**src/rtl/lsq_pkg.sv**
```systemverilog
// Shared defaults and field positions for the load/store shift-queue issuer.
// The top-level valid/ready flags sit in the two most significant bits of an entry.
package lsq_pkg;
  localparam int N_ENTRIES   = 8;
  localparam int ENTRY_WIDTH = 81;
  localparam int VLD_BIT     = ENTRY_WIDTH - 1;
  localparam int RDY_BIT     = ENTRY_WIDTH - 2;

  typedef enum logic {
    ST_EMPTY = 1'b0,
    ST_HELD  = 1'b1
  } issue_state_e;

  // Flag positions for an arbitrary entry width (same layout as the defaults).
  function automatic int vld_bit(input int width);
    return width - 1;
  endfunction

  function automatic int rdy_bit(input int width);
    return width - 2;
  endfunction
endpackage

```
**src/rtl/shift_queue_issuer_if.sv**
```systemverilog
// Dequeue and issue handshake bundle between the shift queue, the issuer and the memory pipeline.
// master = issuer side, slave = queue / pipeline side.
interface shift_queue_issuer_if #(
  parameter int N_ENTRIES   = lsq_pkg::N_ENTRIES,
  parameter int ENTRY_WIDTH = lsq_pkg::ENTRY_WIDTH
);
  logic                   deq_ready;
  logic [N_ENTRIES-1:0]   deq_sel_onehot;
  logic                   deq_valid;
  logic [ENTRY_WIDTH-1:0] deq_data;
  logic                   issue_valid;
  logic                   issue_ready;
  logic [ENTRY_WIDTH-1:0] issue_data;

  modport master (
    output deq_ready, deq_sel_onehot, issue_valid, issue_data,
    input  deq_valid, deq_data, issue_ready
  );

  modport slave (
    input  deq_ready, deq_sel_onehot, issue_valid, issue_data,
    output deq_valid, deq_data, issue_ready
  );
endinterface

```
**src/rtl/onehot_lsb_picker.sv**
```systemverilog
// Returns a one-hot vector of the lowest set request bit (all zero when no request).
module onehot_lsb_picker #(
  parameter int N = 8
) (
  input  logic [N-1:0] req_i,
  output logic [N-1:0] gnt_o
);
  // Two's-complement trick isolates the least significant set bit.
  assign gnt_o = req_i & (~req_i + N'(1));
endmodule

```
**src/rtl/shift_queue_issuer.sv**
```systemverilog
// Picks the oldest ready entry of a compacting shift queue, holds it in one register
// and offers it to the memory pipeline with a valid/ready handshake at one entry per cycle.
module shift_queue_issuer #(
  parameter int N_ENTRIES   = lsq_pkg::N_ENTRIES,
  parameter int ENTRY_WIDTH = lsq_pkg::ENTRY_WIDTH,
  parameter int IN_ORDER    = 0
) (
  input  logic                                  clk,
  input  logic                                  rst_aH,
  input  logic [N_ENTRIES-1:0][ENTRY_WIDTH-1:0] entry_douts,
  input  logic                                  flush,
  output logic [15:0]                           issued_cnt,
  shift_queue_issuer_if.master                  bus
);
  localparam int VLD_B = lsq_pkg::vld_bit(ENTRY_WIDTH);
  localparam int RDY_B = lsq_pkg::rdy_bit(ENTRY_WIDTH);

  lsq_pkg::issue_state_e  state_q;
  logic [ENTRY_WIDTH-1:0] data_q;
  logic [15:0]            cnt_q;
  logic [15:0]            cnt_d;

  logic [N_ENTRIES-1:0] cand;
  logic [N_ENTRIES-1:0] pick;
  logic                 any_cand;
  logic                 issue_valid;
  logic                 deq_ready;
  logic                 deq_fire;
  logic                 issue_hs;
  logic                 unused_payload;

  for (genvar gi = 0; gi < N_ENTRIES; gi++) begin : g_cand
    if (IN_ORDER != 0 && gi > 0) begin : g_blocked
      assign cand[gi] = 1'b0;
    end else begin : g_open
      assign cand[gi] = entry_douts[gi][VLD_B] & entry_douts[gi][RDY_B];
    end
  end

  // Only the flag bits are inspected here; payload reaches us through deq_data.
  assign unused_payload = ^entry_douts;

  onehot_lsb_picker #(
    .N (N_ENTRIES)
  ) u_picker (
    .req_i (cand),
    .gnt_o (pick)
  );

  assign any_cand    = |cand;
  assign issue_valid = (state_q == lsq_pkg::ST_HELD);
  assign deq_ready   = any_cand & ~flush & ~rst_aH & (~issue_valid | bus.issue_ready);
  assign deq_fire    = deq_ready & bus.deq_valid;
  assign issue_hs    = issue_valid & bus.issue_ready;
  assign cnt_d       = cnt_q + 16'd1;

  assign bus.deq_ready      = deq_ready;
  assign bus.deq_sel_onehot = deq_ready ? pick : '0;
  assign bus.issue_valid    = issue_valid;
  assign bus.issue_data     = data_q;
  assign issued_cnt         = cnt_q;

  always_ff @(posedge clk) begin
    if (rst_aH) begin
      state_q <= lsq_pkg::ST_EMPTY;
      data_q  <= '0;
      cnt_q   <= '0;
    end else begin
      if (issue_hs) begin
        cnt_q <= cnt_d;
      end
      case (state_q)
        lsq_pkg::ST_EMPTY: begin
          if (deq_fire) begin
            state_q <= lsq_pkg::ST_HELD;
            data_q  <= bus.deq_data;
          end
        end
        lsq_pkg::ST_HELD: begin
          // A dequeue here implies a same-cycle handshake, so the slot is simply refilled.
          if (flush) begin
            state_q <= lsq_pkg::ST_EMPTY;
          end else if (deq_fire) begin
            data_q <= bus.deq_data;
          end else if (issue_hs) begin
            state_q <= lsq_pkg::ST_EMPTY;
          end
        end
        default: state_q <= lsq_pkg::ST_EMPTY;
      endcase
    end
  end
endmodule

```
**src/flat_wrapper.sv**
```systemverilog
// flat-port wrapper written by rule: the top's interface ports become plain ports
module shift_queue_issuer_flat 
#(
  parameter int N_ENTRIES   = lsq_pkg::N_ENTRIES,
  parameter int ENTRY_WIDTH = lsq_pkg::ENTRY_WIDTH,
  parameter int IN_ORDER    = 0
)
  (clk, rst_aH, entry_douts, flush, issued_cnt, bus_deq_ready, bus_deq_sel_onehot, bus_issue_valid, bus_issue_data, bus_deq_valid, bus_deq_data, bus_issue_ready);
  shift_queue_issuer_if #(.N_ENTRIES(N_ENTRIES), .ENTRY_WIDTH(ENTRY_WIDTH)) bus_i ();
  input  logic clk;
  input  logic rst_aH;
  input  logic [N_ENTRIES-1:0][ENTRY_WIDTH-1:0] entry_douts;
  input  logic flush;
  output logic [15:0] issued_cnt;
  output wire logic [$bits(bus_i.deq_ready)-1:0] bus_deq_ready;
  output wire logic [$bits(bus_i.deq_sel_onehot)-1:0] bus_deq_sel_onehot;
  output wire logic [$bits(bus_i.issue_valid)-1:0] bus_issue_valid;
  output wire logic [$bits(bus_i.issue_data)-1:0] bus_issue_data;
  input wire logic [$bits(bus_i.deq_valid)-1:0] bus_deq_valid;
  input wire logic [$bits(bus_i.deq_data)-1:0] bus_deq_data;
  input wire logic [$bits(bus_i.issue_ready)-1:0] bus_issue_ready;
  assign bus_deq_ready = bus_i.deq_ready;
  assign bus_deq_sel_onehot = bus_i.deq_sel_onehot;
  assign bus_issue_valid = bus_i.issue_valid;
  assign bus_issue_data = bus_i.issue_data;
  assign bus_i.deq_valid = bus_deq_valid;
  assign bus_i.deq_data = bus_deq_data;
  assign bus_i.issue_ready = bus_issue_ready;
  shift_queue_issuer #(.N_ENTRIES(N_ENTRIES), .ENTRY_WIDTH(ENTRY_WIDTH), .IN_ORDER(IN_ORDER)) u_core (.clk(clk), .rst_aH(rst_aH), .entry_douts(entry_douts), .flush(flush), .issued_cnt(issued_cnt), .bus(bus_i));
endmodule
```
**config.mk**
```make
export PLATFORM = ihp-sg13g2
export DESIGN_NAME = shift_queue_issuer_flat
export DESIGN_NICKNAME = d
export VERILOG_FILES = /design/src/rtl/lsq_pkg.sv /design/src/rtl/shift_queue_issuer_if.sv /design/src/rtl/onehot_lsb_picker.sv /design/src/rtl/shift_queue_issuer.sv /design/src/flat_wrapper.sv
export SDC_FILE = /design/constraint.sdc
export NUM_CORES = 1
export LEC_CHECK = 0
export CAP_MARGIN = 20
export CORE_AREA = 25 25 265 268
export CTS_CLUSTER_DIAMETER = 30
export DETAILED_ROUTE_END_ITERATION = 8
export DIE_AREA = 0 0 290 293
export DONT_BUFFER_PORTS = 1
export HOLD_SLACK_MARGIN = 0.06
export PLACE_DENSITY = 0.38
export SETUP_SLACK_MARGIN = 0.3
export SLEW_MARGIN = 10
export SYNTH_ARGS = -nofsm -noshare
export SYNTH_HDL_FRONTEND = slang
export SYNTH_SLANG_ARGS = --single-unit
```
**constraint.sdc**
```tcl
create_clock -name clk -period 1.3 [get_ports clk]
set_clock_uncertainty 0.15 [all_clocks]
set_input_delay 0.26 -clock clk [delete_from_list [all_inputs] [get_ports clk]]
set_output_delay 0.26 -clock clk [all_outputs]
set_load 0.005 [all_outputs]
```
# Word-level counts from Yosys, hierarchy flattened

Cells that the tools add are included.
Widths: inputs -> output; s select.

Word-level logic and storage cells: 35
Latch bits: 0
Register bits: 98
Bits in writable memories: 0
Memories kept: 0
Output and inout port bits: 107
Bits in read-only memories: 0

Mux-type cells: 9
$mul: 0
Reduce and logical (&&, ||, !) cells: 1
$lt $le $gt $ge: 0
Equal/unequal tests: 1
Add/subtract/negate cells: 2
Shifts and indexed selects: 0
Bitwise operators: 19
Div/mod/pow operators: 0

Operator list:

| kind                  | count |
|---|---|
| $mux 81               | 2 |
| $pmux 81 s2           | 1 |
| $add 16x1->16 const B | 1 |
| $and 1x1->1           | 13 |
| $add 8x1->8 const B   | 1 |
| $and 8x8->8           | 1 |
| $mux 8                | 1 |
| $not 8->8             | 1 |
| $reduce_or 8->1       | 1 |
| $mux 1                | 4 |
| $not 1->1             | 3 |
| $ne 2x2->1 const B    | 1 |
| $pmux 1 s2            | 1 |
| $or 1x1->1            | 1 |

# Depth between registers and ports, before layout

Gate-level depths: netlist (run 1).

Depth after elaboration: 9
Gate-level depth with buffers: 6
Mapped depth without buffers: 4

# Hierarchy

From an unflattened synthesis (run 1), not the netlist that was laid out.

Cells, all modules: 384
Area, all modules: 8342.6 um^2

Modules (own cells, without submodules):

| module             | cells an instance | area each (um^2) | instances |
|---|---|---|---|
| shift_queue_issuer | 369               | 8193.8           | 1 |
| onehot_lsb_picker  | 15                | 148.8            | 1 |

# Least setup slack after synthesis (run 1)

Ideal clock, no wire load.

Path kind: input port to flip-flop
Start point: input entry_douts[484] in the netlist's numbering
End point: register u_core.data_q[0] (netlist: u_core.bus.issue_data[0])
Data required time: 1.028 ns
Arrival time: 0.947 ns
Stages: 6
Slack: 0.082 ns
Buffers on the path: 2
Cell sequence: a22oi_1 -> nand4_1 -> nand3_1 -> buf_8 -> buf_8 -> mux2_1

Word-level cells in the longest chain between the ends: 9

RTL lines:

| element                       | RTL line                 | source |
|---|---|---|
| start, declared               | flat_wrapper.sv:12       | `input logic [N_ENTRIES-1:0][ENTRY_WIDTH-1:0] entry_douts;` |
| $and 1x1->1 (*)               | shift_queue_issuer.sv:36 | `assign cand[gi] = entry_douts[gi][VLD_B] & entry_douts[gi][RDY_B];` |
| $reduce_or 8->1 (*)           | shift_queue_issuer.sv:50 | `assign any_cand = \|cand;` |
| $and 1x1->1 (*) (3 in series) | shift_queue_issuer.sv:52 | `assign deq_ready = any_cand & ~flush & ~rst_aH & (~issue_valid \| bus.issue_ready);` |
| $and 1x1->1 (*)               | shift_queue_issuer.sv:53 | `assign deq_fire = deq_ready & bus.deq_valid;` |
| $mux 81 (*)                   | --                       |  |
| $mux 81                       | --                       |  |
| $pmux 81 s2 (*)               | --                       |  |
| end signal, assigned          | shift_queue_issuer.sv:76 | `data_q <= bus.deq_data;` |
| end signal, assigned          | shift_queue_issuer.sv:84 | `data_q <= bus.deq_data;` |
| end, declared                 | shift_queue_issuer.sv:19 | `logic [ENTRY_WIDTH-1:0] data_q;` |

Every way passes the cells marked *; elsewhere a longest branch is shown, timed or not. The select of a mux whose other input is x is not followed.
A chain may end at the register's enable or synchronous reset.

# Worst setup path in the final report (run 1)

Start point: register u_core.state_q (netlist: u_core.bus.issue_valid)
End point: output bus_deq_sel_onehot[1]

Word-level cells in the longest chain between the ends: 4

RTL lines:

| element                | RTL line                 | source |
|---|---|---|
| start, declared        | shift_queue_issuer.sv:18 | `lsq_pkg::issue_state_e state_q;` |
| start signal, assigned | shift_queue_issuer.sv:65 | `state_q <= lsq_pkg::ST_EMPTY;` |
| start signal, assigned | shift_queue_issuer.sv:75 | `state_q <= lsq_pkg::ST_HELD;` |
| start signal, assigned | shift_queue_issuer.sv:82 | `state_q <= lsq_pkg::ST_EMPTY;` |
| $not 1->1              | shift_queue_issuer.sv:52 |  |
| $or 1x1->1             | shift_queue_issuer.sv:52 |  |
| $and 1x1->1            | shift_queue_issuer.sv:52 |  |
| $mux 8                 | shift_queue_issuer.sv:58 | `assign bus.deq_sel_onehot = deq_ready ? pick : '0;` |
| end, declared          | flat_wrapper.sv:16       | `output wire logic [$bits(bus_i.deq_sel_onehot)-1:0] bus_deq_sel_onehot;` |

No other way between the ends.

==> flow_summary.ini, run 1 <==
[status]
outcome = finished, violations left
violations = hold timing, fanout limit, setup timing

[critical_path]
endpoint = bus_deq_sel_onehot[1]
crit_required_ns = 0.89
startpoint_type = flip-flop
critPathTopFamily = simple AND/OR/NAND/NOR gates
end_kind = output port
cp_data_arrival_time_ns = 1.09
cp.depth = 6
rr_worst_depth = 10
r2r-start = u_core.bus.issue_valid
crit_fanout = 2
cpPeakStageDelay_ns = 0.19
path_class = flip-flop to output port
cpMaxStageDelayCell = dfrbpq_2
r2r_setup_slack_ns = -0.06
critPathBufInv = 2
timing.critical_path.from = u_core.bus.issue_valid
cp_cell_sequence = nor2b_2 -> nor3_2 -> buf_2 -> buf_2 -> and2_1 -> and4_1
regToRegEndpoint = u_core.issued_cnt[11]
cpMostUsedCell = buf_2

[global_route]
grt_pass1_vias = 3564
grt_pass1_wl_um = 33600
grt-ovfl-total = 0
antenna_found_initial = 0
track_usage = 0.0382
grt_start_max_net_pins = 102

[detailed_routing]
routed_wl_um = 24600
ant_nets = 0
drc = 0
vias_per_cell = 5.07
drt_iter0_markers = 113
drtPass1Iterations = 4
wire_per_inst_um = 38.7
vias = 3222

[timing]
drv_fanout = 1
max_freq_ghz = 0.666
setup_violations = 77
min_period_ns = 1.50
timing.final.ws_setup_ns = -0.202
rsz0062_at_grt = true
final-max-slew-violation-count = 0
relSlewSlack = 0.902
holdWs_ns = -0.0848
worstMarginPinSlew_ns = 0.245
hold_viol_final = 59
final.period_utilization = 1.16

[power_and_ir_drop]
leakage_nw = 2880
ir_drop_mv = 7.30
finalPower_mw = 7.81
power.density_nw_per_um2 = 618

[yosys]
yosysWarningCount = 1
syn_area_um2 = 8240
syn_inst = 372
ys_seq_elements = 98
ys_seq_area_frac = 0.583
synth_cell_type_count = 24
ys.flop_type = dfrbpq_1
synth.avg_cell_area_um2 = 22.1

[floorplanning]
io_pins = 841
start_util = 0.144
die-area_um2 = 85000
die_w_um = 290
fp-row-count = 63
taps = 0
die_h_um = 293
core_um2 = 57000

[clock_network]
tritoncts = built
cts_buffers = 17
clk_pin_slew_ns = 0.03
ctsHoldBuffers = 83
worstSkewPairLatency_ns = 0.31
cts_max_path_buffers = 2
cts_sinks = 98
cts_root_buf = buf_8
htreeDepth = 4

[final_layout]
area_growth_pct = 53.4
drive_gt1_frac = 0.193
finalNetCount = 1358
num_antenna_cells = 0
postLayoutCellArea_um2 = 12600

[placed_design]
place.gp.congestion = 0.550
io_buffers = 0
dpl_cell_area_um2 = 9300
post-dp-hpwl_um = 19700

[hold_path]
holdCritPathClass = primary input to flip-flop

[job]
cap_violations = 0
==> cells by family (layout without fill, tap and decap cells) <==
group / Yosys count / in the layout / synth area share
flops: 98 / 98 / 0.583
xor+xnor: 15 / 15 / 0.0264
buf+inv: 26 / 193 / 0.0405
mux: 82 / 82 / 0.181
other cells: 1 / 98 / 0.000881
simple gates: 145 / 145 / 0.161
compound gates: 5 / 5 / 0.00703
==> cell usage in the layout (no fill, tap or decap), drive strengths merged <==
master       instances
a22oi                4
and2                 1
nor3                 5
nor2b               83
buf                 91
dlygate4sd3         83
tiehi               98
inv                 19
nor2                25
and4                 1
xor2                 3
nand2b               1
xnor2               12
nor4                 5
nand4                8
a221oi               1
dfrbpq              98
nand3                7
nand2                8
or4                  1
mux2                82
==> through the flow <==
step	utilization	std cells	setup TNS, ns	worst slack [ns]	hold WS [ns]
global placement	0.163	495	-20.04	-0.283	0.178
finish	0.221	636	-2.61	-0.202	-0.0848
global route	0.221	636	-15.49	-0.369	-0.00983
floorplan	-	469	0	0.0961	0.151
detailed placement	0.163	495	-18.42	-0.276	0.174
CTS	0.217	631	-7.06	-0.293	-0.0211
==> flip-flops by register name, indices dropped and copies added, names as in the netlist <==
signal and cells:
u_core.bus.issue_data 81, u_core.bus.issue_valid 1, u_core.issued_cnt 16
==> what timing repair did <==
action | CTS | global route
pin swaps | 12 | 7
cloned | 0 | 0
endpoints found under the hold margin | 97 | 61
gates resized for setup | 85 | 29
setup buffers | 22 | 5
setup endpoints to repair | 125 | 132
==> how the worst min path moves through the flow <==
stage | endpoint | from | slack [ns] | depth (start not counted)
2_1_floorplan | u_core.bus.issue_valid | u_core.bus.issue_valid | 0.15 | 1
3_3_place_gp | u_core.issued_cnt[4] | u_core.issued_cnt[4] | 0.18 | 2
5_1_grt | u_core.bus.issue_data[45] | rst_aH | -0.01 | 2
4_1_cts | u_core.issued_cnt[12] | rst_aH | -0.02 | 1
3_5_place_dp | u_core.issued_cnt[4] | u_core.issued_cnt[4] | 0.17 | 2
6_report | u_core.issued_cnt[3] | rst_aH | -0.08 | 1
==> synthesized netlist by cell type, drive strengths merged, types with 3 or more instances <==
library cell,instances,share of area
nand3,7,0.0077
nor2b,83,0.091
buf,21,0.037
xnor2,12,0.021
dfrbpq,98,0.58
nand2,8,0.0071
mux2,82,0.18
nor4,5,0.011
a22oi,4,0.0053
xor2,3,0.0053
nor2,25,0.022
inv,5,0.0033
nand4,8,0.011
nor3,5,0.0064
==> routing by layer <==
| layer | routed length, um | vias to the layer above | GRT usage | part of all wire |
|---|---|---|---|---|
| Metal5 | 0 | - | 0 | 0 |
| Metal4 | 24 | 0 | 0 | 0.00097 |
| Metal3 | 11100 | 10 | 0.0638 | 0.45 |
| Metal2 | 13500 | 1460 | 0.0920 | 0.55 |
| Metal1 | - | 1752 | - | - |
==> power breakdown <==
part | total, mW | internal (mW) | switching [mW]
sequential | 4.35 | 4.27 | 0.0832
clock | 2.90 | 1.88 | 1.02
combinational | 0.559 | 0.403 | 0.156
==> area by class of cell <==
type	count	area [um^2]
clock inverters	14	76.2
tie cells	98	711
repair buffers	157	3020
flip-flops and latches	98	4860
fillers	3899	44400
clock buffers	17	749
multi-input cells	247	3190
inverters	5	27.2
Note: power is estimated with default switching activity, not from simulation.
==> run 2, diff against run 1 <==
TNS_END_PERCENT = 1   (was unset)
==> run 2 against run 1 <==
The flow still finishes with violations (hold timing, fanout limit, setup timing); fmax grew 2.1%; worst setup slack improved by 0.031 ns; critical endpoint is now bus_deq_sel_onehot[4]; final cell count shrank 3.3%; combinational power down 8.4%; clock power hardly changed; sequential power about the same; utilization is 0.87 points lower.
==> flow_summary.ini, run 2 (same netlist as run 1, synthesis figures left out) <==
[final_layout]
finalNetCount = 1337
mostFrequentLayoutCell = tiehi
largest_register_ffs = 81
final_cell_mix = tiehi (98), nor2b_1 (82), mux2_1 (82), dlygate4sd3_1 (82), dfrbpq_1 (81)
drive_gt1_frac = 0.166
postLayoutCellArea_um2 = 12100
num_antenna_cells = 0
area_growth_pct = 47.3

[timing]
hold_viol_final = 40
final-max-slew-violation-count = 0
timing.final.ws_setup_ns = -0.172
max_freq_ghz = 0.680
final.period_utilization = 1.13
worstMarginPinSlew_ns = 0.217
holdWs_ns = -0.129
setup_violations = 59
drv_fanout = 1
relSlewSlack = 0.914
rsz0062_at_grt = true
min_period_ns = 1.47

[placed_design]
post-dp-hpwl_um = 18200
io_buffers = 0
place.gp.congestion = 0.572
dp_slack_ns = -0.155
dpl_cell_area_um2 = 9330

[global_route]
track_usage = 0.0368
grt_pass1_vias = 3604
antenna_found_initial = 0
grt_pass1_wl_um = 32400
grt_start_max_net_pins = 102
grt-ovfl-total = 0

[critical_path]
r2r-start = u_core.bus.issue_valid
cp_data_arrival_time_ns = 1.06
timing.critical_path.from = u_core.bus.issue_valid
end_kind = output port
path_class = flip-flop to output port
crit_required_ns = 0.89
startpoint_type = flip-flop
crit_fanout = 4

[clock_network]
cts_sinks = 98
cts_root_buf = buf_8
worstSkewPairLatency_ns = 0.30
htreeDepth = 4
ctsHoldBuffers = 82
cts_max_path_buffers = 2
tritoncts = built
cts_buffers = 17
clk_pin_slew_ns = 0.03

[status]
outcome = finished, violations left
violations = hold timing, fanout limit, setup timing

[floorplanning]
start_util = 0.144
die-area_um2 = 85000
die_h_um = 293
taps = 0
io_pins = 841
fp-row-count = 63
core_um2 = 57000
die_w_um = 290

[detailed_routing]
vias = 3146
drc = 0
drt_iter0_markers = 115
ant_nets = 0
routed_wl_um = 23700
wire_per_inst_um = 38.5
drtPass1Iterations = 4
vias_per_cell = 5.12

[hold_path]
min_from = rst_aH
holdCritPathClass = primary input to flip-flop

[power_and_ir_drop]
power.density_nw_per_um2 = 641
leakage_nw = 2900
ir_drop_mv = 6.91

[job]
cap_violations = 0
[run 2: layout make-up]
| type | count | area, um^2 |
|---|---|---|
| clock inverter | 14 | 76.2 |
| tie | 98 | 711 |
| timing repair buffer | 136 | 2560 |
| multi-input combinational | 247 | 3180 |
| inverter | 5 | 27.2 |
| fill | 3941 | 44900 |
| sequential | 98 | 4830 |
| clock buffer | 17 | 749 |
[run 2: repair_timing]
action                                  CTS  global route
endpoints found under the hold margin    98            46
endpoints found under the setup margin  119           126
gates resized for setup                  53            38
setup buffers                             0             3
pin swaps                                24            20
[run 2: metrics by stage]
stage           util  power [mW]  TNS (ns)  std cells
6_report       0.213        7.77     -1.81        615
5_1_grt        0.213        8.08     -6.54        615
4_1_cts        0.208        7.89     -1.59        612
3_5_place_dp   0.164        4.69    -10.47        499
3_3_place_gp   0.164        4.69    -10.50        499
2_1_floorplan      -        4.60         0        469
[run 2: critical path: stages (launching register included)]
cell and delay [ns]:
dfrbpq_2 0.19, nor2b_2 0.09, nor3_2 0.12, buf_2 0.11
nand3_1 0.08, buf_4 0.11, nor2_2 0.07
[run 2: final timing paths]
check	to	slack, ns	cells after the start
setup / recovery	bus_deq_sel_onehot[4]	-0.17	6
hold / removal	u_core.issued_cnt[14]	-0.13	1
setup reg to reg	u_core.bus.issue_data[17]	-0.02	8
hold reg to reg	u_core.issued_cnt[6]	0.21	2
[run 2: layer usage]
metal	GRT usage	wire, um	vias to the layer above
Metal1	-	-	1716
Metal2	0.0783	11300	1426
Metal3	0.0693	12400	4
Metal4	0	39	0
Metal5	0	0	-
[run 2: where the power goes]
| group | internal [mW] | switching (mW) | total (mW) |
|---|---|---|---|
| clock | 1.88 | 1.04 | 2.92 |
| combinational | 0.363 | 0.149 | 0.512 |
| sequential | 4.26 | 0.0776 | 4.34 |
| total | 6.50 | 1.27 | 7.77 |
==> run 3, diff against run 2 <==
CORE_AREA = 25 25 260 263   (was 25 25 265 268)
DIE_AREA = 0 0 285 288   (was 0 0 290 293)
PLACE_DENSITY = 0.39   (was 0.38)
SYNTH_HIERARCHICAL = 1   (was unset)
==> run 3 against run 2 <==
The flow still finishes with violations (hold timing, fanout limit, setup timing); critical path depth grew 9; worst setup slack worse by 0.068 ns; worst hold slack improved by 0.0040 ns; first-iteration DRC count shrank 3.5%; die area decreased by 3.4%; total power increased by 0.31%; register-to-register slack lost 0.22 ns; critical path type is now flip-flop to flip-flop; synthesized area grew 1.3%; utilization up 0.79 points.
==> flow_summary.ini, run 3 <==
[final_layout]
postLayoutCellArea_um2 = 12100
num_antenna_cells = 0
multi_input_area_um2 = 3250
finalNetCount = 1358
area_growth_pct = 45.2
regArea_um2 = 4890
drive_gt1_frac = 0.203
fin_cells = 636
n_fill_cell = 3803
largest_register_ffs = 81
mostFrequentLayoutCell = tiehi
fin_util = 0.221
final_cell_mix = tiehi (98), nor2b_1 (83), mux2_1 (82), dlygate4sd3_1 (82), dfrbpq_1 (51)

[floorplanning]
die_h_um = 288
die-area_um2 = 82100
taps = 0
io_pins = 841
die_w_um = 285
start_util = 0.152
fp-row-count = 62
core_um2 = 54900

[yosys]
synth_cell_type_count = 24
ys.flop_type = dfrbpq_1
ys_top_cells_by_count = dfrbpq_1 (98), nor2b_1 (83), mux2_1 (82)
syn_area_um2 = 8340
ys_seq_area_frac = 0.575
ys_seq_elements = 98
yosys.area.top_type_share = 0.575
yosysWarningCount = 5
synth_most_common_cell = dfrbpq_1
ys_top_cells_by_area = dfrbpq_1 (58%), mux2_1 (18%), nor2b_1 (9.0%)
syn_inst = 384
synth.avg_cell_area_um2 = 21.7
yosysTopAreaCell = dfrbpq_1

[critical_path]
startpoint_type = flip-flop
critPathBufInv = 13
cpMostUsedCell = buf_2
crit_fanout = 2
r2r_setup_slack_ns = -0.24
cp_data_arrival_time_ns = 1.55
cpPeakStageDelay_ns = 0.19
regToRegEndpoint = u_core/bus.issue_valid
critPathTopFamily = buffers and inverters
rr_worst_depth = 15
r2r-start = u_core/bus.issue_valid
cp_cell_sequence = buf_2 -> nand2b_1 -> buf_2 -> buf_1 -> buf_1 -> buf_2 -> buf_2 -> buf_2 -> buf_2 -> buf_2 -> buf_1 -> buf_1 -> buf_1 -> buf_1 -> a221oi_1
cpMaxStageDelayCell = dfrbpq_1
crit_required_ns = 1.31
path_class = flip-flop to flip-flop
end_kind = flip-flop

[power_and_ir_drop]
power.density_nw_per_um2 = 644
ir_drop_mv = 4.97
leakage_nw = 2760

[job]
cap_violations = 0

[detailed_routing]
vias = 3192
ant_nets = 0
wire_per_inst_um = 35.9
routed_wl_um = 22900
vias_per_cell = 5.02
drtPass1Iterations = 4
drt_iter0_markers = 111
drc = 0

[hold_path]
hold_depth = 1
min_from = rst_aH
holdCritPathClass = primary input to flip-flop
whs_endpoint = u_core/issued_cnt[11]

[placed_design]
dpl_cell_area_um2 = 9360
dp_slack_ns = -0.200
place_inst = 509
io_buffers = 0
post-dp-hpwl_um = 17200
place.gp.congestion = 0.554

[timing]
final-max-slew-violation-count = 0
timing.final.ws_setup_ns = -0.240
hold_viol_final = 44
holdWs_ns = -0.125
relSlewSlack = 0.916
max_freq_ghz = 0.650
final.period_utilization = 1.18
worstMarginPinSlew_ns = 0.211
drv_fanout = 1
rsz0062_at_grt = true
setup_violations = 12
min_period_ns = 1.54

[clock_network]
tritoncts = built
cts_sinks = 98
worstSkewPairLatency_ns = 0.30
cts_buffers = 17
htreeDepth = 4
clk_pin_slew_ns = 0.03
ctsHoldBuffers = 82
cts_root_buf = buf_8
cts_max_path_buffers = 2

[global_route]
grt_start_max_net_pins = 101
antenna_found_initial = 0
grt-ovfl-total = 0
grt_pass1_vias = 3574
grt_pass1_wl_um = 31800
track_usage = 0.0370

[status]
violations = hold timing, fanout limit, setup timing
outcome = finished, violations left
==> run 3: cell types whose count changed in the layout (fill, tap and decap cells not counted), sizes merged, moves of 2 or more <==
| cell | before | now |
|---|---|---|
| nand4 | 8 | 3 |
| and2 | 1 | 16 |
| a21o | 0 | 2 |
| nor4 | 5 | 10 |
| a21oi | 0 | 2 |
| nand3 | 7 | 5 |
| buf | 71 | 82 |
| nor2 | 25 | 19 |
| inv | 19 | 25 |
| nand2 | 8 | 4 |
| a22oi | 4 | 0 |
==> run 3: stage by stage <==
step,setup TNS [ns],hold WS [ns],power (mW)
5_1_grt,-4.95,-0.109,8.15
3_5_place_dp,-14.46,0.208,4.70
4_1_cts,-1.56,-0.0968,7.94
3_3_place_gp,-13.62,0.206,4.70
6_report,-1.50,-0.125,7.80
2_1_floorplan,0,0.166,4.62
==> run 3: routing by layer <==
| layer | vias up | wire (um) | GRT usage |
|---|---|---|---|
| Metal1 | 1752 | - | - |
| Metal2 | 1429 | 11300 | 0.0809 |
| Metal3 | 11 | 11600 | 0.0678 |
| Metal4 | 0 | 32 | 0 |
| Metal5 | - | 0 | 0 |
==> run 3: worst max path at each step <==
stage,start,end,slack [ns],depth (start not counted)
5_1_grt,u_core/bus.issue_valid,u_core/bus.issue_valid,-0.37,15
3_3_place_gp,entry_douts[646],u_core/bus.issue_data[57],-0.18,7
3_5_place_dp,entry_douts[646],u_core/bus.issue_data[51],-0.20,7
2_1_floorplan,entry_douts[79],u_core/bus.issue_data[0],0.04,6
4_1_cts,u_core/bus.issue_valid,bus_deq_sel_onehot[3],-0.17,7
6_report,u_core/bus.issue_valid,u_core/bus.issue_valid,-0.24,15
==> run 3: layout make-up <==
type,count,share of cell area
Clock inverter,14,0.00629
Multi-Input combinational cell,251,0.269
Inverter,11,0.00494
Timing Repair Buffer,147,0.196
Sequential cell,98,0.403
Clock buffer,17,0.0619
Tie cell,98,0.0587
==> run 3: report_power, final <==
group | switching, mW | internal [mW] | total (mW)
Clock | 1.06 | 1.88 | 2.94
Sequential | 0.0746 | 4.28 | 4.35
Combinational | 0.155 | 0.351 | 0.505
Total | 1.29 | 6.50 | 7.80
==> run 3: what timing repair did <==
action | 4_1_cts | 5_1_grt
setup buffers | 13 | 1
gates resized for setup | 61 | 46
setup endpoints to repair | 123 | 166
hold endpoints to repair | 97 | 46
pin swaps | 19 | 4
==> run 3: logic make-up after synthesis <==
| logic type | Yosys count | synth area share |
|---|---|---|
| simple gates | 150 | 0.169 |
| flops | 98 | 0.575 |
| mux | 82 | 0.178 |
| buf+inv | 34 | 0.0452 |
| xor+xnor | 14 | 0.0244 |
| compound gates | 5 | 0.00696 |
| other cells | 1 | 0.000870 |
